[config.mk]
export PLATFORM = ihp-sg13g2
export DESIGN_NAME = hilo_muldiv_unit
export DESIGN_NICKNAME = d
export VERILOG_FILES = /design/src/rtl/hilo_muldiv_unit.sv
export SDC_FILE = /design/constraint.sdc
export NUM_CORES = 1
export LEC_CHECK = 0
export BUFFER_PORTS_ARGS = -buffer_cell sg13g2_buf_2
export CAP_MARGIN = 25
export CORE_UTILIZATION = 56
export DETAILED_ROUTE_END_ITERATION = 12
export PLACE_DENSITY = 0.86
export SKIP_CTS_REPAIR_TIMING = 1
export SYNTH_ARGS = -nofsm -noshare
export SYNTH_HDL_FRONTEND = slang
export SYNTH_SLANG_ARGS = --single-unit
[constraint.sdc]
create_clock -name clk -period 2.7 [get_ports clk]
set_input_delay 0.54 -clock clk [delete_from_list [all_inputs] [get_ports clk]]
set_output_delay 0.54 -clock clk [all_outputs]
set_load 0.02 [all_outputs]
[src/rtl/hilo_muldiv_unit.sv]
// HI/LO register file with an iterative multiply/divide engine and a hazard stall for HI/LO instructions.
// Optional macro HILO_FAST_MUL_EN: single-cycle multiply; divide stays iterative.
module hilo_muldiv_unit #(
  parameter int WIDTH = 32,
  parameter int CNT_W = 6
) (
  input  logic             clk,
  input  logic             reset,
  input  logic             inst_valid,
  input  logic [2:0]       HiLotype,
  input  logic [5:0]       funct,
  input  logic [WIDTH-1:0] rs_data,
  input  logic [WIDTH-1:0] rt_data,
  output logic [WIDTH-1:0] hilo_rdata,
  output logic             stall,
  output logic             busy,
  output logic             done,
  output logic             div_zero,
  output logic [WIDTH-1:0] hi,
  output logic [WIDTH-1:0] lo
);

  typedef enum logic [1:0] {IDLE, RUN, FIN} state_e;

  localparam logic [2:0] HL_NONE   = 3'b000;
  localparam logic [2:0] HL_MTHI   = 3'b101;
  localparam logic [2:0] HL_MTLO   = 3'b011;
  localparam logic [2:0] HL_MFHI   = 3'b100;
  localparam logic [2:0] HL_MFLO   = 3'b010;
  localparam logic [2:0] HL_MULDIV = 3'b111;

  state_e               state_q;
  logic [WIDTH-1:0]     hi_q, lo_q, op_b_q;
  logic [2*WIDTH-1:0]   acc_q, acc_d;
  logic [CNT_W-1:0]     cnt_q;
  logic                 is_div_q, neg_res_q, neg_rem_q;
  logic                 busy_q, done_q, div_zero_q;

  logic                 accept, start, rs_neg, rt_neg, funct_unused;
  logic [WIDTH-1:0]     rs_mag, rt_mag, quo_fix, rem_fix;
  logic [2*WIDTH-1:0]   prod_fix;
  logic [WIDTH:0]       add_sum, rem_shift, rem_diff;

  assign stall  = inst_valid & busy_q & (HiLotype != HL_NONE);
  assign accept = inst_valid & ~stall;
  assign start  = accept & (HiLotype == HL_MULDIV);

  // funct[0] selects unsigned; only the low two bits matter here.
  assign rs_neg = ~funct[0] & rs_data[WIDTH-1];
  assign rt_neg = ~funct[0] & rt_data[WIDTH-1];
  assign rs_mag = rs_neg ? -rs_data : rs_data;
  assign rt_mag = rt_neg ? -rt_data : rt_data;
  assign funct_unused = ^funct[5:2];

  assign busy     = busy_q;
  assign done     = done_q;
  assign div_zero = div_zero_q;
  assign hi       = hi_q;
  assign lo       = lo_q;

  // NOTE: every always_comb output gets a default first so no path leaves it unassigned (no latch).
  always_comb begin
    hilo_rdata = '0;
    if (accept && HiLotype == HL_MFHI)      hilo_rdata = hi_q;
    else if (accept && HiLotype == HL_MFLO) hilo_rdata = lo_q;
  end

  // acc_q = {upper, lower}: multiply keeps {partial product, remaining multiplier};
  // divide keeps {partial remainder, dividend bits shifting into quotient bits}.
  always_comb begin
    add_sum   = {1'b0, acc_q[2*WIDTH-1:WIDTH]} + {1'b0, op_b_q & {WIDTH{acc_q[0]}}};
    rem_shift = acc_q[2*WIDTH-1:WIDTH-1];
    rem_diff  = rem_shift - {1'b0, op_b_q};
    if (!is_div_q)          acc_d = {add_sum, acc_q[WIDTH-1:1]};
    else if (!rem_diff[WIDTH]) acc_d = {rem_diff[WIDTH-1:0], acc_q[WIDTH-2:0], 1'b1};
    else                    acc_d = {rem_shift[WIDTH-1:0], acc_q[WIDTH-2:0], 1'b0};
  end

  assign prod_fix = neg_res_q ? -acc_q : acc_q;
  assign quo_fix  = neg_res_q ? -acc_q[WIDTH-1:0] : acc_q[WIDTH-1:0];
  assign rem_fix  = neg_rem_q ? -acc_q[2*WIDTH-1:WIDTH] : acc_q[2*WIDTH-1:WIDTH];

`ifdef HILO_FAST_MUL_EN
  logic [2*WIDTH-1:0] fast_mag, fast_prod;
  assign fast_mag  = {{WIDTH{1'b0}}, rs_mag} * {{WIDTH{1'b0}}, rt_mag};
  assign fast_prod = (rs_neg ^ rt_neg) ? -fast_mag : fast_mag;
`endif

  // NOTE: sequential state uses non-blocking assignments only; reset is sampled on the clock edge.
  always_ff @(posedge clk) begin
    if (!reset) begin
      state_q    <= IDLE;
      hi_q       <= '0;
      lo_q       <= '0;
      op_b_q     <= '0;
      acc_q      <= '0;
      cnt_q      <= '0;
      is_div_q   <= 1'b0;
      neg_res_q  <= 1'b0;
      neg_rem_q  <= 1'b0;
      busy_q     <= 1'b0;
      done_q     <= 1'b0;
      div_zero_q <= 1'b0;
    end else begin
      done_q     <= 1'b0;
      div_zero_q <= 1'b0;
      if (accept && HiLotype == HL_MTHI) hi_q <= rs_data;
      if (accept && HiLotype == HL_MTLO) lo_q <= rs_data;

      case (state_q)
        IDLE: begin
          if (start) begin
            if (funct[1] && rt_data == '0) begin
              done_q     <= 1'b1;
              div_zero_q <= 1'b1;
            end
`ifdef HILO_FAST_MUL_EN
            else if (!funct[1]) begin
              {hi_q, lo_q} <= fast_prod;
              done_q       <= 1'b1;
            end
`endif
            else begin
              state_q   <= RUN;
              busy_q    <= 1'b1;
              acc_q     <= {{WIDTH{1'b0}}, rs_mag};
              op_b_q    <= rt_mag;
              cnt_q     <= '0;
              is_div_q  <= funct[1];
              neg_res_q <= rs_neg ^ rt_neg;
              neg_rem_q <= rs_neg;
            end
          end
        end
        RUN: begin
          acc_q <= acc_d;
          cnt_q <= cnt_q + 1'b1;
          if (cnt_q == CNT_W'(WIDTH - 1)) state_q <= FIN;
        end
        FIN: begin
          if (is_div_q) begin
            hi_q <= rem_fix;
            lo_q <= quo_fix;
          end else begin
            {hi_q, lo_q} <= prod_fix;
          end
          busy_q  <= 1'b0;
          done_q  <= 1'b1;
          state_q <= IDLE;
        end
        default: state_q <= IDLE;
      endcase
    end
  end

endmodule

[ihp-sg13g2_excerpts/config.mk]
# From ihp-sg13g2/config.mk (excerpt)
# The design's config.mk overrides what is set with ?=.
export DONT_USE_CELLS += \
sg13g2_lgcp_1 \
sg13g2_sighold \
sg13g2_slgcp_1 \
sg13g2_dfrbp_2
export CORE_MARGIN ?= 17.5
export PLACE_DENSITY ?= 0.65
export MIN_ROUTING_LAYER    ?= Metal2
export MAX_ROUTING_LAYER    ?= Metal5
[ihp-sg13g2_excerpts/tech.lef]
# From ihp-sg13g2/lef/sg13g2_tech.lef (excerpt)
LAYER Metal1
  TYPE ROUTING ;
  DIRECTION HORIZONTAL ;
  PITCH 0.42 ;
  WIDTH 0.16 ;
END Metal1
LAYER Metal2
  TYPE ROUTING ;
  DIRECTION VERTICAL ;
  PITCH 0.48 ;
  WIDTH 0.20 ;
END Metal2
LAYER Metal3
  TYPE ROUTING ;
  DIRECTION HORIZONTAL ;
  PITCH 0.42 ;
  WIDTH 0.20 ;
END Metal3
LAYER Metal4
  TYPE ROUTING ;
  DIRECTION VERTICAL ;
  PITCH 0.48 ;
  WIDTH 0.20 ;
END Metal4
LAYER Metal5
  TYPE ROUTING ;
  DIRECTION HORIZONTAL ;
  PITCH 0.42 ;
  WIDTH 0.20 ;
END Metal5
# From ihp-sg13g2/lef/sg13g2_stdcell.lef (excerpt)
SITE CoreSite
  CLASS CORE ;
  SIZE 0.48 BY 3.78 ;
END CoreSite
[ihp-sg13g2_excerpts/setRC.tcl]
# From ihp-sg13g2/setRC.tcl (excerpt)
# Resistance in kohm and capacitance in pF, per um of wire. Final timing uses extracted values instead.
set_layer_rc -layer Metal2 -resistance 2.53519E-03 -capacitance 1.69121E-04
set_layer_rc -layer Metal3 -resistance 1.54329E-03 -capacitance 1.82832E-04
set_layer_rc -layer Metal4 -resistance 6.31424E-04 -capacitance 1.66454E-04
set_layer_rc -layer Metal5 -resistance 6.84051E-04 -capacitance 8.57431E-05
set_wire_rc -signal -resistance 2.07259E-03 -capacitance 1.73072E-04
set_wire_rc -clock -resistance 2.48603E-03 -capacitance 1.44812E-04
[ihp-sg13g2_excerpts/cells.lib]
/* An excerpt, not the whole library; the values are those that the flow read. It holds, for a
   selection of cell families, the type with the most total area after synthesis. It also covers
   part of the worst setup path after synthesis. Delay tables are given for some arcs of that path,
   cut to the rows and columns near its slews and loads. Where several tables fit an arc's edges,
   the slowest sets its delay; tables that set no delay on this path are left out. The other tables
   are samples, cut to their first index points. Other cells, attributes and tables are omitted. */
/* ihp-sg13g2/lib/sg13g2_stdcell_typ_1p20V_25C.lib */
library (sg13g2_stdcell_typ_1p20V_25C) {
  delay_model : table_lookup;
  capacitive_load_unit (1,pf);
  leakage_power_unit : "1pW";
  time_unit : "1ns";
  voltage_unit : "1V";
  nom_temperature : 25;
  nom_voltage : 1.2;
  operating_conditions (sg13g2_stdcell_typ_1p20V_25C) {
    process : 1;
    temperature : 25;
    voltage : 1.2;
  }
  power_lut_template (POWER_7x7ds1) {
    variable_1 : input_transition_time;
    variable_2 : total_output_net_capacitance;
  }
  lu_table_template (TIMING_DELAY_7x7ds1) {
    variable_1 : input_net_transition;
    variable_2 : total_output_net_capacitance;
  }
  power_lut_template (passive_POWER_7x1ds1) {
    variable_1 : input_transition_time;
  }
  cell (sg13g2_a21oi_1) {
    area : 9.072;
    cell_leakage_power : 114.477;
    pin (Y) {
      direction : "output";
      function : "!((A1*A2)+B1)";
      timing () {
        related_pin : "A1";
        timing_sense : negative_unate;
        timing_type : combinational;
        cell_fall (TIMING_DELAY_7x7ds1) {
          index_1 ("0.0186, 0.0966");
          index_2 ("0.001, 0.0234");
          values ( \
            "0.0394872, 0.134277", \
            "0.0686326, 0.176287" \
          );
        }
      }
    }
    pin (A1) {
      direction : "input";
      capacitance : 0.00301392;
    }
    pin (A2) {
      direction : "input";
      capacitance : 0.00304949;
    }
    pin (B1) {
      direction : "input";
      capacitance : 0.00287829;
    }
  }
  cell (sg13g2_dfrbpq_1) {
    area : 48.9888;
    cell_leakage_power : 510.516;
    pin (Q) {
      direction : "output";
      function : "IQ";
    }
    pin (CLK) {
      direction : "input";
      capacitance : 0.00276968;
      internal_power () {
        rise_power (passive_POWER_7x1ds1) {
          index_1 ("0.0186, 0.0966, 0.174");
          values ( \
            "0.0110468, 0.0106605, 0.0106869" \
          );
        }
      }
    }
    pin (D) {
      direction : "input";
      capacitance : 0.00141962;
    }
    pin (RESET_B) {
      direction : "input";
      capacitance : 0.00508666;
    }
    ff (IQ,IQN) {
      clear : "RESET_B'";
      clocked_on : "CLK";
      next_state : "D";
    }
  }
  cell (sg13g2_nand4_1) {
    area : 10.8864;
    pin (Y) {
      direction : "output";
      function : "!(A*B*C*D)";
      timing () {
        related_pin : "B";
        timing_sense : negative_unate;
        timing_type : combinational;
        cell_fall (TIMING_DELAY_7x7ds1) {
          index_1 ("0.174, 0.3294");
          index_2 ("0.001, 0.0234, 0.039");
          values ( \
            "0.115536, 0.311595, 0.435433", \
            "0.142168, 0.366828, 0.495835" \
          );
        }
      }
    }
    pin (A) {
      direction : "input";
      capacitance : 0.00287103;
    }
    pin (B) {
      direction : "input";
      capacitance : 0.00301034;
    }
    pin (C) {
      direction : "input";
      capacitance : 0.00302907;
    }
    pin (D) {
      direction : "input";
      capacitance : 0.00299934;
    }
  }
  cell (sg13g2_nor3_2) {
    area : 16.3296;
    pin (Y) {
      direction : "output";
      function : "!(A+B+C)";
      timing () {
        related_pin : "C";
        timing_sense : negative_unate;
        timing_type : combinational;
        cell_rise (TIMING_DELAY_7x7ds1) {
          index_1 ("0.0186, 0.0966, 0.174");
          index_2 ("0.001, 0.0468");
          values ( \
            "0.0462979, 0.253526", \
            "0.0695274, 0.282839", \
            "0.0837911, 0.313448" \
          );
        }
      }
    }
    pin (A) {
      direction : "input";
      capacitance : 0.00575969;
    }
    pin (B) {
      direction : "input";
      capacitance : 0.0057518;
    }
    pin (C) {
      direction : "input";
      capacitance : 0.00557185;
    }
  }
  cell (sg13g2_o21ai_1) {
    area : 9.072;
    pin (Y) {
      direction : "output";
      function : "!((A1+A2)*B1)";
      timing () {
        related_pin : "A2";
        timing_sense : negative_unate;
        timing_type : combinational;
        cell_rise (TIMING_DELAY_7x7ds1) {
          index_1 ("0.0186, 0.0966");
          index_2 ("0.001, 0.0234");
          values ( \
            "0.0584838, 0.216364", \
            "0.0878974, 0.251992" \
          );
        }
      }
    }
    pin (A1) {
      direction : "input";
      capacitance : 0.00337155;
    }
    pin (A2) {
      direction : "input";
      capacitance : 0.0033406;
    }
    pin (B1) {
      direction : "input";
      capacitance : 0.00320963;
    }
  }
  cell (sg13g2_or4_1) {
    area : 14.5152;
    pin (X) {
      direction : "output";
      function : "(A+B+C+D)";
      timing () {
        related_pin : "B";
        timing_sense : positive_unate;
        timing_type : combinational;
        cell_fall (TIMING_DELAY_7x7ds1) {
          index_1 ("0.0186, 0.0966, 0.174");
          index_2 ("0.001, 0.0234");
          values ( \
            "0.181325, 0.268258", \
            "0.207851, 0.294941", \
            "0.227657, 0.315357" \
          );
        }
      }
    }
    pin (A) {
      direction : "input";
      capacitance : 0.00258785;
    }
    pin (B) {
      direction : "input";
      capacitance : 0.00249715;
    }
    pin (C) {
      direction : "input";
      capacitance : 0.00246439;
    }
    pin (D) {
      direction : "input";
      capacitance : 0.00238229;
    }
  }
  cell (sg13g2_xnor2_1) {
    area : 14.5152;
    cell_leakage_power : 194.767;
    pin (Y) {
      direction : "output";
      function : "!(A^B)";
      internal_power () {
        related_pin : "B";
        rise_power (POWER_7x7ds1) {
          index_1 ("0.0186, 0.0966");
          index_2 ("0.001, 0.0234");
          values ( \
            "0.00795466, 0.0079216", \
            "0.00761747, 0.00777512" \
          );
        }
      }
    }
    pin (A) {
      direction : "input";
      capacitance : 0.00562179;
    }
    pin (B) {
      direction : "input";
      capacitance : 0.00508831;
    }
  }
  cell (sg13g2_xor2_1) {
    area : 14.5152;
    pin (X) {
      direction : "output";
      function : "(A^B)";
      timing () {
        related_pin : "B";
        timing_sense : positive_unate;
        timing_type : combinational;
        when : "!A";
        cell_rise (TIMING_DELAY_7x7ds1) {
          index_1 ("0.0186, 0.0966, 0.174");
          index_2 ("0.001, 0.0234, 0.039");
          values ( \
            "0.0748588, 0.203347, 0.292217", \
            "0.106176, 0.236836, 0.326459", \
            "0.127468, 0.258204, 0.347816" \
          );
        }
      }
    }
    pin (A) {
      direction : "input";
      capacitance : 0.00574527;
    }
    pin (B) {
      direction : "input";
      capacitance : 0.00513561;
    }
  }
}
**Word level (Yosys, flattened, before mapping)**

Index checks and enable logic that the tools add are counted.

- Bits in read-only memories: 0
- Latch bits: 0
- Register bits after elaboration: 174
- Output and inout bits: 100
- Memories: 0
- RAM bits: 0

- Multipliers: 0
- Reductions and logical operators: 17
- Add/sub/neg operators: 8
- Bitwise operators: 11
- Shifts and indexed selects: 0
- Div/mod/pow operators: 0
- Equality and inequality tests: 11
- $lt $le $gt $ge: 0
- Mux-type cells: 31

Operators with widths:

| cell | count |
|---|---|
| 32-bit 2-to-1 mux | 12 |
| 64-bit 2-to-1 mux | 5 |
| 32-bit negator | 4 |
| 64-bit one-hot mux with 2 select lines | 1 |
| 64-bit negator | 1 |
| 32-bit by 32-bit adder with 33-bit output | 1 |
| 33-bit by 32-bit subtractor with 33-bit output | 1 |
| 32-bit AND | 1 |
| 32-bit zero test | 1 |
| 6-bit 2-to-1 mux | 2 |
| 6-bit one-hot mux with 2 select lines | 1 |
| 3-bit AND reduction | 4 |
| 3-bit == test (second input constant) | 3 |
| 2-bit nonzero test | 4 |
| 6-bit by 1-bit adder with 6-bit output (second input constant) | 1 |
| 1-bit AND | 6 |
| 3-bit by 2-bit == test with 1-bit output (second input constant) | 2 |
| 6-bit by 5-bit == test with 1-bit output (second input constant) | 1 |
| 2-bit 2-to-1 mux | 3 |
| 2-bit inequality test (second input constant) | 3 |
| 1-bit logical AND | 5 |
| 1-bit 2-to-1 mux | 4 |
| 1-bit one-hot mux with 2 select lines | 2 |
| 2-bit one-hot mux with 2 select lines | 1 |
| 7 further kinds | 9 |

**Longest topological paths before layout**

- Depth in word-level cells: 7
- Gate-level depth with buffers: 20
- Gate-level depth less buffers: 14

**Worst setup path before layout**

Ideal clock, no wire load.

- Path kind: input to register
- Start point: in rs_data[2]
- End point: reg acc_q[29]
- Stages on the path: 18
- Required time: 2,574 ps
- Path slack: 37 ps
- Library setup time: 126 ps
- Path buffers: 4
- Arrival time: 2,537 ps
- Cell sequence: buf_4 -> or4_1 -> buf_2 -> nor4_2 -> nand4_1 -> nor4_1 -> nand2b_1 -> buf_2 -> or4_1 -> buf_1 -> nor3_2 -> nand2b_1 -> or2_1 -> o21ai_1 -> xor2_1 -> a21oi_1 -> nand2_1 -> a21oi_1

- Longest elaborated chain between the ends: 5

RTL lines:

| item | line | text |
|---|---|---|
| from (decl) | 12 | `input logic [WIDTH-1:0] rs_data,` |
| 32-bit negator | 51 | `assign rs_mag = rs_neg ? -rs_data : rs_data;` |
| 32-bit 2-to-1 mux | 51 |  |
| 64-bit 2-to-1 mux | 113 | `if (funct[1] && rt_data == '0) begin` |
| 64-bit 2-to-1 mux | 112 | `if (start) begin` |
| 64-bit one-hot mux with 2 select lines | 110 | `case (state_q)` |
| to (signal assigned) | 126 | `acc_q <= {{WIDTH{1'b0}}, rs_mag};` |
| to (decl) | 34 | `logic [2*WIDTH-1:0] acc_q, acc_d;` |

No other way between the ends. The select of a mux whose other input is x is not followed.
A chain may end at the register's enable or synchronous reset.

**Worst setup path after layout**

- Start point: reg op_b_q[8]
- End point: reg acc_q[63]

- Longest elaborated chain between the ends: 4
- Elaborated cells between the ends (all ways): 6
- Classes of those cells: add/sub (2); mux (3); bitwise (1)

RTL lines:

| item | line | text |
|---|---|---|
| from (decl) | 33 | `logic [WIDTH-1:0] hi_q, lo_q, op_b_q;` |
| from (signal assigned) | 127 | `op_b_q <= rt_mag;` |
| 33-bit by 32-bit subtractor with 33-bit output / 32-bit AND (equally long branches) | 73, 71 |  |
| 64-bit 2-to-1 mux / 32-bit by 32-bit adder with 33-bit output (equally long branches) | 75, 71 |  |
| 64-bit 2-to-1 mux (*) | 74 | `if (!is_div_q) acc_d = {add_sum, acc_q[WIDTH-1:1]};` |
| 64-bit one-hot mux with 2 select lines (*) | 110 |  |

Mark *: on every way between the ends. The rest lies on a longest branch, timed or not.

**The excerpt's cells in the synthesized netlist**

Instances and area:

| cell type | count | area of all instances (µm²) |
|---|---|---|
| dfrbpq_1 | 174 | 8,524.1 |
| xnor2_1 | 166 | 2,409.5 |
| a21oi_1 | 251 | 2,277.1 |
| o21ai_1 | 188 | 1,705.5 |
| xor2_1 | 59 | 856.4 |
| or4_1 | 10 | 145.2 |
| nand4_1 | 12 | 130.6 |
| nor3_2 | 7 | 114.3 |
| other types (28) | 1,500 | 13,381.5 |
| all cells | 2,367 | 29,544.1 |

**Cell delays on the worst setup path before layout**

Ideal clock, no wire load.

- Path kind: input to register
- Arrival at the input port: 0.5400 ns

Arcs:

| cell type | timing arc | edge in and out | slew at the input (ns) | load capacitance (pF) | arc delay (ns) |
|---|---|---|---|---|---|
| buf_4 | A -> X | fall -> fall | 0.0000 | 0.0169 | 0.0645 |
| or4_1 | B -> X | fall -> fall | 0.0274 | 0.0026 | 0.1904 |
| buf_2 | A -> X | fall -> fall | 0.0407 | 0.0145 | 0.0895 |
| nor4_2 | C -> Y | fall -> rise | 0.0358 | 0.0151 | 0.1813 |
| nand4_1 | B -> Y | rise -> fall | 0.1877 | 0.0084 | 0.1838 |
| nor4_1 | D -> Y | fall -> rise | 0.1450 | 0.0062 | 0.1710 |
| nand2b_1 | B -> Y | rise -> fall | 0.1771 | 0.0026 | 0.0845 |
| buf_2 | A -> X | fall -> fall | 0.0479 | 0.0143 | 0.0927 |
| or4_1 | C -> X | fall -> fall | 0.0358 | 0.0022 | 0.1767 |
| buf_1 | A -> X | fall -> fall | 0.0397 | 0.0114 | 0.0874 |
| nor3_2 | C -> Y | fall -> rise | 0.0452 | 0.0062 | 0.0778 |
| nand2b_1 | B -> Y | rise -> fall | 0.0796 | 0.0104 | 0.1000 |
| or2_1 | B -> X | fall -> fall | 0.0780 | 0.0060 | 0.1250 |
| o21ai_1 | A2 -> Y | fall -> rise | 0.0376 | 0.0052 | 0.0957 |
| xor2_1 | B -> X | rise -> rise | 0.0913 | 0.0031 | 0.1162 |
| a21oi_1 | A2 -> Y | rise -> fall | 0.0579 | 0.0029 | 0.0665 |
| nand2_1 | B -> Y | fall -> rise | 0.0569 | 0.0030 | 0.0455 |
| a21oi_1 | A1 -> Y | rise -> fall | 0.0385 | 0.0014 | 0.0488 |

- Arrival time: 2.5372 ns
- Required time: 2.5740 ns
- Path slack: 0.0368 ns

==> flow_summary_export.csv <==
group,metric,value,unit
final_layout,fill_cells,2579,
hold_path,hold_path_class,"flip-flop to flip-flop",
critical_path,reg2reg_depth,18,
critical_path,worstPathArrival,3.09,ns
place,io_buffers,171,
pwr,p_total,7540,µW
sta,worst_slew_pin_slew,0.448,ns
job,maxCapViolCount,0,
pwr,ir_worst_vdd,6.00,mV
floorplan,die_h,265,µm
route,vias_per_cell,6.55,
place,gp_congestion,0.560,
yosys,synth.yosys.seq_area_share,28.9,%
yosys,yosysMostFrequentCell,"nor2_1",
grt,grt_overflow_total,0,
route,route.metal3.wl,33300,µm
clock_network,tritoncts,"done",
critical_path,crit_fanout,7,
critical_path,crit_required,2.94,ns
yosys,synth_area,0.0295,mm²
sta,slew-limit-headroom,82.1,%
yosys,synth-seq-cells,174,
yosys,synth_area_leader_cell,"dfrbpq_1",
critical_path,crit_type,"flip-flop to flip-flop",
pwr,leakage,1.31,µW
sta,min_period,2.84,ns
clock_network,cts_buffers,49,
yosys,synth_ff_type,"dfrbpq_1",
pwr,power_density,220,mW/mm²
sta,slew_viol_final,0,
route,ant_nets,0,
floorplan,die_x,265,µm
clock_network,clock_latency,0.38,ns
route,remaining_drc_errors,0,
sta,drv_fanout,1,
hold_path,hold_path_depth,1,
yosys,avgSynthCellArea,12.5,µm²
grt,grt_pass1_vias,16958,
clock_network,clk_pin_slew,0.03,ns
floorplan,die-area,0.0701,mm²
floorplan,taps,0,
yosys,synthDistinctLibCells,36,
yosys,yosys.area.top_type_share,28.9,%
sta,setup_ws,-0.144,ns
sta,finClkSkew,0.0149,ns
yosys,synthCells,2367,
place,place_area,0.0324,mm²
floorplan,coreArea,0.0520,mm²
critical_path,start_kind,"flip-flop",
status,outcome,"finished, violations left",
route,vias,18350,
grt,grt_antenna_before_repair,0,
route,wl_metal2,35800,µm
place,dp_hpwl,60800,µm
grt,grt_usage,14.1,%
route,wl_per_cell,27.7,µm
clock_network,cts.sinks,174,
sta,hold-worst-slack,0.280,ns
grt,grt_max_degree,17,
sta,hold_violations,0,
yosys,synthTopCellsByArea,"dfrbpq_1, xnor2_1, a21oi_1, nor2_1, buf_1",
yosys,synth_commonest_cells,"nor2_1, a21oi_1, buf_1, nand2_1, o21ai_1",
route,drtIter0Drc,1848,
sta,fmax,0.352,GHz
sta,min_period_over_period,105,%
route,first_pass_iters,5,
floorplan,io-pin-count,176,
final_layout,drive_gt1_share,10.8,%
critical_path,end_kind,"flip-flop",
route,route.metal4.wl,8390,µm
clock_network,clockRootBuffer,"buf_8",
sta,rsz0062_at_grt,"true",
status,failed_checks,"max-fanout violations, negative setup slack",
sta,setup_viol,32,
final_layout,syn_to_final_growth,16.0,%
floorplan,initial_utilization,56.8,%
floorplan,fp-row-count,60,
route,drt_wl_total,77600,µm
final_layout,antenna_cells,0,
final_layout,finalInstanceArea,0.0343,mm²
clock_network,clk_path_buf_depth,3,
final_layout,nets,2866,
grt,grt_pass1_wl,117000,µm
yosys,yosysWarnings,1,
clock_network,cts_max_level,5,
[power by group]
group | internal [µW] | switching [µW]
combinational | 514 | 694
clock | 1780 | 918
sequential | 3580 | 57.2
[per-stage QoR]
step / utilization [%] / setup TNS, ns / worst slack, ns / cells
global route: 65.9 / -6.78 / -0.262 / 2802
detailed placement: 62.3 / -5.02 / -0.121 / 2722
floorplan: - / 0 / 0.0368 / 2540
global placement: 62.3 / -1.18 / -0.0625 / 2722
finish: 65.9 / -2.24 / -0.144 / 2802
CTS: 65.3 / -1.50 / -0.137 / 2785
[logic make-up after synthesis]
family / after synthesis / synth area share, %
xor+xnor: 225 / 11.1
simple gates: 893 / 25.5
compound gates: 594 / 19.8
other cells: 1 / 0.0246
buf+inv: 418 / 10.9
mux: 62 / 3.81
flops: 174 / 28.9
[flip-flops by register name (all words and copies together) (netlist names)]
| name | cells |
|---|---|
| busy | 1 |
| done | 1 |
| div_zero | 1 |
| neg_rem_q | 1 |
| cnt_q | 6 |
| state_q | 2 |
| lo | 32 |
| acc_q | 64 |
| neg_res_q | 1 |
| hi | 32 |
| op_b_q | 32 |
| is_div_q | 1 |
[layout by cell type (no fill, tap or decap), types with 3 or more instances in the layout]
master    synthesis  layout
a21o_1           28      28
a21oi_1         251     251
a221oi_1         37      37
a22oi_1          89      89
and2_1           29      29
and3_1            9       9
and4_1            4       4
buf_1           245     297
buf_16            0      17
buf_2            47     199
buf_4            18       4
buf_8             9      50
dfrbpq_1        174     171
dfrbpq_2          0       3
inv_1            98     112
mux2_1           62      62
nand2_1         242     241
nand2b_1         66      65
nand3_1          31      31
nand3b_1          6       6
nand4_1          12      12
nor2_1          271     271
nor2b_1          57      56
nor3_1           78      69
nor3_2            7      16
nor4_1           21      19
nor4_2            6       8
o21ai_1         188     188
or2_1            28      28
or3_1            14      14
or4_1            10      10
tiehi             1     174
xnor2_1         166     166
xor2_1           59      59
[final cells by class]
class | count | area (µm²) | area share, %
multi-input combinational | 1774 | 17900 | 52.2
sequential | 174 | 8530 | 24.9
timing repair buffer | 518 | 4470 | 13.0
clock buffer | 49 | 1500 | 4.39
tie | 174 | 1260 | 3.68
inverter | 99 | 541 | 1.58
clock inverter | 14 | 76.2 | 0.222
[routing by layer]
layer   track usage [%]  part of all wire (%)  vias up
Metal5                0                  0.28        -
Metal4             1.51                    11       31
Metal3             21.4                    43     1291
Metal2             35.0                    46     8324
Metal1                -                     -     8704
[worst max-delay path: stages, from the launching register on]
cell	delay [ns]
dfrbpq_1	0.21
nor2b_1	0.10
nor4_1	0.25
nand2_1	0.18
a21o_1	0.18
a21oi_2	0.12
a221oi_1	0.18
nand3b_1	0.15
buf_4	0.10
a221oi_1	0.24
or4_1	0.18
a22oi_1	0.11
nor3_2	0.15
buf_8	0.12
buf_1	0.09
buf_8	0.08
a22oi_1	0.06
nand2b_1	0.10
a22oi_1	0.10
[worst paths after layout]
| check | from | slack [ns] | end |
|---|---|---|---|
| setup / recovery | op_b_q[8]$_SDFFE_PN0P_ | -0.14 | acc_q[63]$_SDFFE_PN0P_ |
| hold / removal | cnt_q[5]$_SDFFE_PN0P_ | 0.28 | state_q[1]$_SDFFE_PN0P_ |
| setup reg to reg | op_b_q[8]$_SDFFE_PN0P_ | -0.14 | acc_q[63]$_SDFFE_PN0P_ |
| hold reg to reg | cnt_q[5]$_SDFFE_PN0P_ | 0.28 | state_q[1]$_SDFFE_PN0P_ |
Power figures use the tool's default switching activity.
